`src/rtl/instr_fetch_unit.sv`:
```
// Instruction fetch unit: owns PC and IR, fetches words over an I_RD/I_RDY handshake.
// Optional macro FETCH_BYPASS_EN forwards I_DATA straight into IR when IR_LD meets I_RDY.
module instr_fetch_unit #(
    parameter int                ADDR_W   = 8,
    parameter int                DATA_W   = 16,
    parameter logic [ADDR_W-1:0] RESET_PC = '0
) (
    input  logic              Clock,
    input  logic              Reset,
    input  logic              PC_CLR,
    input  logic              PC_IC,
    input  logic              IR_LD,
    output logic [DATA_W-1:0] IR,
    output logic [ADDR_W-1:0] PC,
    output logic              FETCH_RDY,
    output logic              LD_MISS,
    output logic [ADDR_W-1:0] I_ADDR,
    output logic              I_RD,
    input  logic [DATA_W-1:0] I_DATA,
    input  logic              I_RDY
);

    typedef enum logic [1:0] {
        ST_LAUNCH,
        ST_FETCH,
        ST_READY
    } state_t;

    state_t              state_q, state_d;
    logic [ADDR_W-1:0]   pc_q, pc_d;
    logic [DATA_W-1:0]   ir_q, ir_d;
    logic [DATA_W-1:0]   fb_q, fb_d;
    logic [ADDR_W-1:0]   i_addr_q, i_addr_d;
    logic                stale_q, stale_d;
    logic                ld_miss_q, ld_miss_d;
    logic                pc_change;
    logic                word_accept;

    assign pc_change   = PC_CLR | PC_IC;
    assign word_accept = (state_q == ST_FETCH) && I_RDY && !stale_q && !pc_change;

    always_comb begin
        state_d   = state_q;
        pc_d      = pc_q;
        ir_d      = ir_q;
        fb_d      = fb_q;
        i_addr_d  = i_addr_q;
        stale_d   = stale_q;
        ld_miss_d = 1'b0;

        if (PC_CLR) begin
            pc_d = RESET_PC;
        end else if (PC_IC) begin
            pc_d = pc_q + {{(ADDR_W-1){1'b0}}, 1'b1};
        end

        if (IR_LD) begin
            if (state_q == ST_READY) begin
                ir_d = fb_q;
            end else begin
`ifdef FETCH_BYPASS_EN
                if (word_accept) begin
                    ir_d = I_DATA;
                end else begin
                    ld_miss_d = 1'b1;
                end
`else
                ld_miss_d = 1'b1;
`endif
            end
        end

        // A PC command landing in LAUNCH is folded into the address being issued.
        case (state_q)
            ST_LAUNCH: begin
                i_addr_d = pc_d;
                stale_d  = 1'b0;
                state_d  = ST_FETCH;
            end
            ST_FETCH: begin
                if (I_RDY) begin
                    if (word_accept) begin
                        fb_d    = I_DATA;
                        state_d = ST_READY;
                    end else begin
                        state_d = ST_LAUNCH;
                    end
                end else if (pc_change) begin
                    stale_d = 1'b1;
                end
            end
            ST_READY: begin
                if (pc_change) begin
                    state_d = ST_LAUNCH;
                end
            end
            default: begin
                state_d = ST_LAUNCH;
            end
        endcase
    end

    always_ff @(posedge Clock or posedge Reset) begin
        if (Reset) begin
            state_q   <= ST_LAUNCH;
            pc_q      <= RESET_PC;
            ir_q      <= '0;
            fb_q      <= '0;
            i_addr_q  <= '0;
            stale_q   <= 1'b0;
            ld_miss_q <= 1'b0;
        end else begin
            state_q   <= state_d;
            pc_q      <= pc_d;
            ir_q      <= ir_d;
            fb_q      <= fb_d;
            i_addr_q  <= i_addr_d;
            stale_q   <= stale_d;
            ld_miss_q <= ld_miss_d;
        end
    end

    assign IR        = ir_q;
    assign PC        = pc_q;
    assign FETCH_RDY = (state_q == ST_READY);
    assign I_RD      = (state_q == ST_FETCH);
    assign LD_MISS   = ld_miss_q;
    assign I_ADDR    = i_addr_q;

endmodule

```
`config.mk`:
```
export PLATFORM = ihp-sg13g2
export DESIGN_NAME = instr_fetch_unit
export DESIGN_NICKNAME = d
export VERILOG_FILES = /design/src/rtl/instr_fetch_unit.sv
export SDC_FILE = /design/constraint.sdc
export NUM_CORES = 1
export LEC_CHECK = 0
export BUFFER_PORTS_ARGS = -buffer_cell sg13g2_buf_2
export CAP_MARGIN = 20
export CORE_MARGIN = 35
export CORE_UTILIZATION = 53
export CTS_CLUSTER_DIAMETER = 200
export DETAILED_ROUTE_END_ITERATION = 10
export PLACE_DENSITY_LB_ADDON = 0.08
export SLEW_MARGIN = 0
export SYNTH_ARGS = -nofsm -noshare
export SYNTH_HDL_FRONTEND = slang
export SYNTH_SLANG_ARGS = --single-unit
export TNS_END_PERCENT = 1
```
`constraint.sdc`:
```
create_clock -name Clock -period 1.5 [get_ports Clock]
set_clock_uncertainty 0.05 [all_clocks]
set_input_delay 0.225 -clock Clock [delete_from_list [all_inputs] [get_ports Clock]]
set_output_delay 0.225 -clock Clock [all_outputs]
set_load 0.03 [all_outputs]
```
==> results.ini, run 1 <==
[detailed_routing]
vias=1291
wl_metal4_um=26
first_iter_violations=91
drt-total-wl_um=7067
viasPerCell=5.738
dr.pass1.iters=4
drt-wirelength-per-cell_um=31.41
wl_metal3_um=3195
highest_layer=Metal4
ant_nets=0
post-route-drc-count=0
metal2_length_um=3846

[global_route]
grt_pass1_vias=1465
grt-ovfl-total=0
grt_pass1_wl_um=10310
grt_max_degree=9
antenna_found_initial=0
grt_use_total=0.03989

[layout]
drive_gt1_frac=0.3556
final_cell_mix=buf_2, dfrbpq_1, mux2_1
num_antenna_cells=0
area_delta_synth_final_pct=15.52
layout.nets=245
mostFrequentLayoutCell=buf_2
utilization=0.6629

[floorplanning]
initial_core_util=0.5738
die_area_um2=24160
core.rowCount=21
ioPinCount=57
core_um2=6744
die_x_um=155.5
n_tap_cell=0
fp.dieH_um=155.5

[yosys]
synth-compound-area-share=0.03516
synth_fp_nets=168
synth_mux_area_frac=0.1627
synth_xor_area_frac=0.03000
avgSynthCellArea_um2=26.51
syn-cell-area_um2=3870
yosysSeqAreaShare=0.6582
syn_inst=146
synthSimpleGateAreaFrac=0.05907
synth_seq_cells=52
yosysWarnings=1
synth_comb_area_leader=multiplexers
ys_types=25

[power]
p_sw_w=0.0005847
ir_drop_uv=2952
finalPower_w=0.003285
comb_power_share=0.134
p_leak_nw=171.2
power.internal_w=0.002700
p_seq_frac=0.711
p_per_area_nw_per_um2=734.8
p_clk_frac=0.156
switching_share=0.1780

[cts]
clock_sinks=52
path_clk_slew_ps=50
cts_buffer_depth=2
cts_hold_buf=0
htreeDepth=3
cts_tree=done
cts_buffers=9
postCtsResizedCells=0
worstSkewPairLatency_ps=230
clockRootBuffer=buf_4
postCtsSetupRepairBufs=0

[timing]
fin_tns_setup_ps=0
timing.final.crit_share=0.7937
finalSetupViolCount=0
finalHoldViolCount=0
drv_fanout=0
rsz0062_at_grt=false
max_slew_margin=0.8881
worst_slew_pin_slew_ps=280.6
finalMaxSlewViolations=0
post-route-min-period_ps=1191
max_freq_ghz=0.8400

[setup_path]
rr_worst_depth=5
worst-path-buf-inv=1
r2r_end=fb_q[14]
path_class=reg -> reg
path_delay_family=simple AND/OR/NAND/NOR gates
cpPeakStageDelay_ps=220
reg2reg_setup_slack_ps=310
cp-end-kind=flop
cp_slowest_cell=or2_1
crit_path_max_fanout=8
required_ps=1560
cp_data_arrival_time_ps=1250
cp-start-kind=flop
r2r_start=state_q[0]
crit_chain=nor2b_2 -> nand3b_1 -> or2_1 -> buf_1 -> mux2_2

[worst_hold_path]
worstHoldPathType=in -> reg
min_to=PC[2]
hold_depth=2
min_from=PC_CLR

[placement]
hpwl_um=5840
port_buffers=56
gp_congestion=0.5095

[outcome]
run_status=finished clean

[flow_run]
maxCapViolations=0

per-stage QoR:
step / setup slack, ps / instances / area [µm²] / hold slack (ps)
2_1_floorplan: 107.0 / 146 / 3870 / 209.4
3_3_place_gp: 233.4 / 212 / 4318 / 220.8
3_5_place_dp: 183.0 / 212 / 4318 / 228.0
4_1_cts: 282.2 / 225 / 4471 / 95.72
5_1_grt: 224.6 / 225 / 4471 / 91.83
6_report: 309.5 / 225 / 4471 / 105.8
kinds of logic after synthesis:
logic type / count (synthesis)
AO/OA/AOI/OAI: 15
multiplexers: 34
AND/OR/NAND/NOR: 26
flip-flops: 52
XOR/XNOR: 8
buffers and inverters: 11
area by class of cell:
cell class                      instances  area, µm²
Clock buffer                            9      130.6
Fill cell                             316       2273
Multi-Input combinational cell         83       1110
Clock inverter                          4      21.77
Timing Repair Buffer                   72      631.4
Inverter                                5      29.03
Sequential cell                        52       2547
power by group through the flow:
stage | combinational (W) | sequential (W) | clock, W
finish | 0.000439 | 0.00233 | 0.000511
global route | 0.000476 | 0.00235 | 0.000571
CTS | 0.000453 | 0.00234 | 0.000529
detailed placement | 0.000450 | 0.00236 | 0
global placement | 0.000440 | 0.00236 | 0
floorplan | 0.000220 | 0.00244 | 0
cell usage after synthesis:
cell type	instances	area, µm²
nor2_1	12	87.09
and2_1	1	9.072
nand2b_2	1	14.52
buf_4	1	14.52
nand2_2	1	10.89
xor2_1	2	29.03
dfrbpq_1	52	2547
nor3_1	2	18.14
a21oi_1	2	18.14
nand4_1	1	10.89
nand2b_1	1	9.072
mux2_2	7	139.7
or2_1	2	18.14
inv_1	4	21.77
buf_8	1	23.59
mux2_1	27	489.9
nor2b_2	1	12.70
inv_2	1	7.258
buf_2	1	9.072
xnor2_1	6	87.09
nand3_1	2	18.14
o21ai_1	13	117.9
nand3b_1	1	12.70
buf_16	3	136.1
nand2_1	1	7.258
sequential cells by signal, indices dropped and copies added, names as in the netlist:
register,flops
IR,16
I_ADDR,8
LD_MISS,1
PC,8
fb_q,16
stale_q,1
state_q,2
worst max path at each step:
stage,cells past startpoint,startpoint,slack (ps),end
6_report,5,state_q[0],310,fb_q[14]
5_1_grt,5,state_q[0],220,fb_q[14]
4_1_cts,5,state_q[0],280,fb_q[14]
3_5_place_dp,5,PC_CLR,180,fb_q[12]
3_3_place_gp,5,PC_IC,230,fb_q[14]
2_1_floorplan,1,Reset,110,IR[0]
worst register-to-register path, stage by stage (launching register included):
cell,delay [ps]
dfrbpq_1,190
nor2b_2,120
nand3b_1,90
or2_1,220
buf_1,220
mux2_2,190
metal layers:
layer   up-vias  track usage
Metal2      589      0.09671
Metal4        0            0
Metal1      696            -
Metal5        -            0
Metal3        6      0.06590
Power figures use the tool's default switching activity.
==> run 2: changes to the inputs <==
--- a/config.mk
+++ b/config.mk
@@ -8,7 +8,7 @@
 export BUFFER_PORTS_ARGS = -buffer_cell sg13g2_buf_2
 export CAP_MARGIN = 20
 export CORE_MARGIN = 35
-export CORE_UTILIZATION = 53
+export CORE_UTILIZATION = 47
 export CTS_CLUSTER_DIAMETER = 200
 export DETAILED_ROUTE_END_ITERATION = 10
 export PLACE_DENSITY_LB_ADDON = 0.08
==> constraint.sdc (replaced) <==
create_clock -name Clock -period 1 [get_ports Clock]
set_clock_uncertainty 0.05 [all_clocks]
set_input_delay 0.15 -clock Clock [delete_from_list [all_inputs] [get_ports Clock]]
set_output_delay 0.15 -clock Clock [all_outputs]
set_load 0.03 [all_outputs]
==> run 2 against run 1 <==
Net effect:
- largest power group unchanged
- critical path type unchanged
- design area grew 2.9%
- worst setup slack lost 290 ps
- non-clock buffer count grew 8
==> results.ini, run 2 (same netlist as run 1, synthesis figures left out) <==
[outcome]
run_status=finished clean  ; unchanged

[power]
finalPower_w=0.004962  ; was 0.003285 W
power.internal_w=0.004065  ; was 0.002700 W
p_sw_w=0.0008961  ; was 0.0005847 W
switching_share=0.1806  ; was 0.1780
p_per_area_nw_per_um2=1079  ; was 734.8 nW/µm²
comb_power_share=0.138  ; was 0.134
ir_drop_uv=6439  ; was 2952 µV
p_clk_frac=0.157  ; was 0.156
p_seq_frac=0.705  ; was 0.711
p_leak_nw=229.4  ; was 171.2 nW

[timing]
rsz0062_at_grt=true  ; was false
finalHoldViolCount=0  ; unchanged
post-route-min-period_ps=976.4  ; was 1191 ps
finalSetupViolCount=0  ; unchanged
max_slew_margin=0.9085  ; was 0.8881
drv_fanout=0  ; unchanged
max_freq_ghz=1.024  ; was 0.8400 GHz
finalMaxSlewViolations=0  ; unchanged
holdWs_ps=33.27  ; was 105.8 ps
timing.final.crit_share=0.9764  ; was 0.7937
worst_slew_pin_slew_ps=229.4  ; was 280.6 ps

[setup_path]
crit_path_max_fanout=5  ; was 8
cp-start-kind=flop  ; unchanged
r2r_end=fb_q[0]  ; was fb_q[14]
reg2reg_setup_slack_ps=20  ; was 310 ps
path_class=reg -> reg  ; unchanged
rr_worst_depth=5  ; unchanged
r2r_start=state_q[0]  ; unchanged
cp_data_arrival_time_ps=1030  ; was 1250 ps
cp-startpoint=state_q[0]  ; unchanged
cp-end-kind=flop  ; unchanged
crit_end=fb_q[0]  ; was fb_q[14]
required_ps=1060  ; was 1560 ps

[floorplanning]
fp.dieH_um=160.7  ; was 155.5 µm
initial_core_util=0.4933  ; was 0.5738
die_area_um2=25840  ; was 24,160 µm²
core.rowCount=23  ; was 21
die_x_um=160.7  ; was 155.5 µm
ioPinCount=57  ; unchanged
n_tap_cell=0  ; unchanged
core_um2=7845  ; was 6744 µm²

[layout]
drive_gt1_frac=0.3820  ; was 0.3556
num_antenna_cells=0  ; unchanged
mostFrequentLayoutCell=buf_2  ; unchanged
final_cell_area_um2=4600  ; was 4471 µm²
layout.nets=253  ; was 245
utilization=0.5863  ; was 0.6629
final_cell_mix=buf_2, dfrbpq_1, mux2_1  ; unchanged
area_delta_synth_final_pct=18.85  ; was 15.52%

[cts]
cts_buffers=9  ; unchanged
cts_hold_buf=0  ; unchanged
htreeDepth=3  ; unchanged
worstSkewPairLatency_ps=230  ; about the same
cts_tree=done  ; unchanged
path_clk_slew_ps=50  ; about the same
cts_buffer_depth=2  ; unchanged
clockRootBuffer=buf_4  ; unchanged
postCtsSetupRepairBufs=0  ; unchanged
clock_sinks=52  ; unchanged

[global_route]
grt-ovfl-total=0  ; unchanged
grt_pass1_wl_um=10630  ; was 10,310 µm
grt_pass1_vias=1502  ; was 1,465
grt_use_total=0.03811  ; was 0.03989
grt_max_degree=9  ; unchanged
antenna_found_initial=0  ; unchanged

[detailed_routing]
dr.pass1.iters=4  ; unchanged
ant_nets=0  ; unchanged
drt-wirelength-per-cell_um=30.96  ; was 31.41 µm
first_iter_violations=48  ; was 91
post-route-drc-count=0  ; unchanged
vias=1308  ; was 1,291
drt-total-wl_um=7214  ; was 7067 µm
viasPerCell=5.614  ; was 5.738

[worst_hold_path]
worstHoldPathType=in -> reg  ; unchanged
min_from=IR_LD  ; was PC_CLR

[placement]
post_dp_cell_area_um2=4400  ; was 4318 µm²
port_buffers=56  ; unchanged
hpwl_um=5994  ; was 5840 µm
gp_congestion=0.4993  ; was 0.5095

[flow_run]
maxCapViolations=0  ; unchanged

-- run 2: stage by stage --
step / worst slack [ps] / cells / setup TNS (ps)
6_report: 23.61 / 233 / 0
2_1_floorplan: -150.5 / 146 / -2582
3_5_place_dp: 8.947 / 220 / 0
5_1_grt: -38.52 / 233 / -344.9
4_1_cts: 2.030 / 233 / 0
3_3_place_gp: 23.39 / 220 / 0
-- run 2: worst max-delay path, cell delays in order, from the launching register on --
cell and delay, ps:
dfrbpq_2 200, nor2b_2 110, nand3b_1 80, or2_2 170
buf_4 110, mux2_1 140
-- run 2: routing by layer --
layer / routed length (µm) / track usage / part of all wire / up-vias
Metal4: 6 / 0 / 0.00083 / 0
Metal2: 3783 / 0.08621 / 0.52 / 594
Metal1: - / - / - / 712
Metal3: 3423 / 0.06787 / 0.47 / 2
Metal5: 0 / 0 / 0 / -
-- run 2: worst min-delay path by stage --
stage	endpoint	slack [ps]	cells past startpoint
final	LD_MISS	30	2
after CTS	LD_MISS	20	2
after floorplan	LD_MISS	190	1
after global placement	stale_q	220	2
after detailed placement	stale_q	230	2
after global routing	LD_MISS	4	2
-- run 2: power groups by stage --
| stage | clock, W | sequential [W] | combinational (W) |
|---|---|---|---|
| floorplan | 0 | 0.00365 | 0.000331 |
| global placement | 0 | 0.00353 | 0.000678 |
| detailed placement | 0 | 0.00355 | 0.000691 |
| CTS | 0.000809 | 0.00350 | 0.000698 |
| global route | 0.000878 | 0.00353 | 0.000740 |
| finish | 0.000781 | 0.00350 | 0.000683 |
-- run 2: final cells by class --
class	instances	area, µm²
multi-input combinational	83	1118
sequential	52	2549
inverter	5	30.84
clock inverter	4	21.77
fill	419	3246
clock buffer	9	130.6
timing repair buffer	80	749.3
-- run 2: timing repair --
item,4_1_cts,5_1_grt
endpoints found under the hold margin,0,0
resized for setup,2,9
pin swaps,0,2
setup endpoints to repair,4,35
==> run 3: changes to the inputs <==
--- a/config.mk
+++ b/config.mk
@@ -5,13 +5,14 @@
 export SDC_FILE = /design/constraint.sdc
 export NUM_CORES = 1
 export LEC_CHECK = 0
-export BUFFER_PORTS_ARGS = -buffer_cell sg13g2_buf_2
 export CAP_MARGIN = 20
 export CORE_MARGIN = 35
-export CORE_UTILIZATION = 47
+export CORE_UTILIZATION = 54
 export CTS_CLUSTER_DIAMETER = 200
 export DETAILED_ROUTE_END_ITERATION = 10
+export DONT_BUFFER_PORTS = 1
 export PLACE_DENSITY_LB_ADDON = 0.08
+export RECOVER_POWER = 100
 export SLEW_MARGIN = 0
 export SYNTH_ARGS = -nofsm -noshare
 export SYNTH_HDL_FRONTEND = slang
==> constraint.sdc (replaced) <==
create_clock -name Clock -period 1 [get_ports Clock]
set_clock_uncertainty 0.05 [all_clocks]
set_input_delay 0.05 -clock Clock [delete_from_list [all_inputs] [get_ports Clock]]
set_output_delay 0.05 -clock Clock [all_outputs]
set_load 0.03 [all_outputs]
==> run 3 against run 2 <==
Net effect:
- clock-buffer cell count is the same
- critical path depth is the same
- design area shrank 2.9%
- combinational power shrank 37%
- wire length grew 1.8%
- final cell count shrank 12%
- via count shrank 5.6%
- clock power shrank 0.9%
- non-clock buffer count shrank 27
- maximum frequency grew 0.76%
- first-iteration DRC count grew 73%
- critical endpoint is now fb_q[14]
- largest cell class unchanged
- largest power group unchanged
==> results.ini, run 3 (same netlist as run 1, synthesis figures left out) <==
[global_route]
grt_pass1_wl_um=10720  ; was 10,630 µm
grt_pass1_vias=1356  ; was 1,502
antenna_found_initial=0  ; unchanged
grt-ovfl-total=0  ; unchanged
grt_max_degree=10  ; was 9
grt_use_total=0.04215  ; was 0.03811

[layout]
register_area_um2=2547  ; was 2549 µm²
mostFrequentLayoutCell=dfrbpq_1  ; was buf_2
layout.cells.non_filler=206  ; was 233
layout.nets=226  ; was 253
utilization=0.6661  ; was 0.5863
final_cell_mix=dfrbpq_1, mux2_1, buf_1  ; was buf_2, dfrbpq_1, mux2_1
area_delta_synth_final_pct=15.42  ; was 18.85%
drive_gt1_frac=0.1311  ; was 0.3820
nFillCells=294  ; was 419
multi_input_area_um2=1110  ; was 1118 µm²
num_antenna_cells=0  ; unchanged

[setup_path]
path_class=reg -> reg  ; unchanged
crit_path_max_fanout=6  ; was 5
rr_worst_depth=5  ; unchanged
crit_chain=nor2b_2 -> nand3b_1 -> or2_1 -> buf_4 -> mux2_2  ; was nor2b_2 -> nand3b_1 -> or2_2 -> buf_4 -> mux2_1
required_ps=1060  ; about the same
reg2reg_setup_slack_ps=30  ; was 20 ps
cp-end-kind=flop  ; unchanged
cp_slowest_cell=dfrbpq_1  ; was dfrbpq_2
cp-start-kind=flop  ; unchanged
cpPeakStageDelay_ps=200  ; about the same
r2r_start=state_q[0]  ; unchanged
path_delay_family=simple AND/OR/NAND/NOR gates  ; unchanged
r2r_end=fb_q[14]  ; was fb_q[0]
worst-path-buf-inv=1  ; unchanged
cp_data_arrival_time_ps=1030  ; about the same

[power]
p_leak_nw=171.9  ; was 229.4 nW
p_per_area_nw_per_um2=1092  ; was 1079 nW/µm²
ir_drop_uv=7732  ; was 6439 µV

[placement]
port_buffers=0  ; was 56
post-place-cells=169  ; was 220
gp_congestion=0.5032  ; was 0.4993
hpwl_um=5825  ; was 5994 µm

[detailed_routing]
viasPerCell=5.995  ; was 5.614
drt-total-wl_um=7341  ; was 7214 µm
wl_metal4_um=12  ; was 6 µm
post-route-drc-count=0  ; unchanged
dr.pass1.iters=4  ; unchanged
vias=1235  ; was 1,308
drt-wirelength-per-cell_um=35.64  ; was 30.96 µm
metal2_length_um=4050  ; was 3783 µm
first_iter_violations=83  ; was 48
ant_nets=0  ; unchanged
wl_metal3_um=3278  ; was 3423 µm

[worst_hold_path]
worstHoldPathType=in -> reg  ; unchanged
min_from=PC_CLR  ; was IR_LD
hold_depth=3  ; was 2
min_to=stale_q  ; was LD_MISS

[floorplanning]
n_tap_cell=0  ; unchanged
die_x_um=154.7  ; was 160.7 µm
core_um2=6706  ; was 7845 µm²
core.rowCount=21  ; was 23
fp.dieH_um=154.7  ; was 160.7 µm
initial_core_util=0.5771  ; was 0.4933
ioPinCount=57  ; unchanged
die_area_um2=23920  ; was 25,840 µm²

[cts]
clock_sinks=52  ; unchanged
cts_buffers=9  ; unchanged
clockRootBuffer=buf_4  ; unchanged
path_clk_slew_ps=50  ; about the same
worstSkewPairLatency_ps=230  ; about the same
cts_buffer_depth=2  ; unchanged
cts_tree=done  ; unchanged
htreeDepth=3  ; unchanged

[outcome]
run_status=finished clean  ; unchanged

[timing]
finalSetupViolCount=0  ; unchanged
max_slew_margin=0.9098  ; was 0.9085
post-route-min-period_ps=969.0  ; was 976.4 ps
finalHoldViolCount=0  ; unchanged
max_freq_ghz=1.032  ; was 1.024 GHz
drv_fanout=0  ; unchanged
timing.final.crit_share=0.9690  ; was 0.9764
worst_slew_pin_slew_ps=226.1  ; was 229.4 ps
finalMaxSlewViolations=0  ; unchanged
rsz0062_at_grt=true  ; unchanged

[flow_run]
maxCapViolations=0  ; unchanged

==> run 3: cell types whose count changed in the layout (fill, tap and decap cells not counted) <==
cell | before | now
nand2b_2 | 2 | 1
buf_4 | 13 | 12
dfrbpq_2 | 1 | 0
inv_1 | 7 | 9
inv_2 | 2 | 0
buf_1 | 15 | 23
or2_1 | 1 | 2
or2_2 | 1 | 0
buf_8 | 2 | 1
buf_2 | 59 | 4
dlygate4sd3_1 | 0 | 22
nand2b_1 | 0 | 1
dfrbpq_1 | 51 | 52
==> run 3: how the worst max path moves through the flow <==
stage          slack (ps)   endpoint       start  depth (start not counted)
4_1_cts               0.1  I_ADDR[4]       PC[1]                          5
2_1_floorplan        -150    fb_q[0]  state_q[0]                          7
5_1_grt               -40    fb_q[2]  state_q[0]                          5
3_3_place_gp           40  I_ADDR[4]       PC[2]                          5
6_report               30   fb_q[14]  state_q[0]                          5
3_5_place_dp           20  I_ADDR[4]       PC[1]                          5
==> run 3: where the power goes <==
| part | internal (W) | switching (W) | total [W] |
|---|---|---|---|
| clock network | 0.000344 | 0.000430 | 0.000774 |
| registers | 0.00337 | 0.000303 | 0.00367 |
| logic | 0.000293 | 0.000139 | 0.000432 |
| total | 0.00400 | 0.000873 | 0.00488 |
==> run 3: timing repair <==
item / 4_1_cts / 5_1_grt
pin swaps: 1 / 1
endpoints found under the hold margin: 33 / 0
setup endpoints to repair: 2 / 24
cloned: 0 / 0
hold buffers: 22 / 0
setup buffers: 0 / 1
gates resized for setup: 1 / 2
==> run 3: tightest hold or removal path, stage by stage <==
cell	delay, ps
or2_1	110
a21oi_1	70
nor2_1	30
==> run 3: metrics by stage <==
stage          TNS, ps  setup slack [ps]  hold slack (ps)  total power, W  area, µm²
6_report             0             31.00            7.080        0.004878       4467
2_1_floorplan    -2582            -150.5            86.54        0.003981       3872
3_5_place_dp         0             18.23            61.51        0.004106       3937
3_3_place_gp         0             44.93            62.10        0.004075       3937
5_1_grt         -543.7            -38.21            10.32        0.005043       4467
4_1_cts              0            0.1156           0.4095        0.004921       4451
==> run 3: area by class of cell <==
cell class,instances,area share
Sequential cell,52,0.5703
Multi-Input combinational cell,83,0.2486
Timing Repair Buffer,53,0.1409
Clock buffer,9,0.02924
Inverter,5,0.006093
Clock inverter,4,0.004874
==> run 3: routing by layer <==
metal   share of wire  up-vias  global-route usage
Metal1              -      656                   -
Metal4         0.0016        0                   0
Metal2           0.55      573              0.1064
Metal5              0        -                   0
Metal3           0.45        6             0.06629
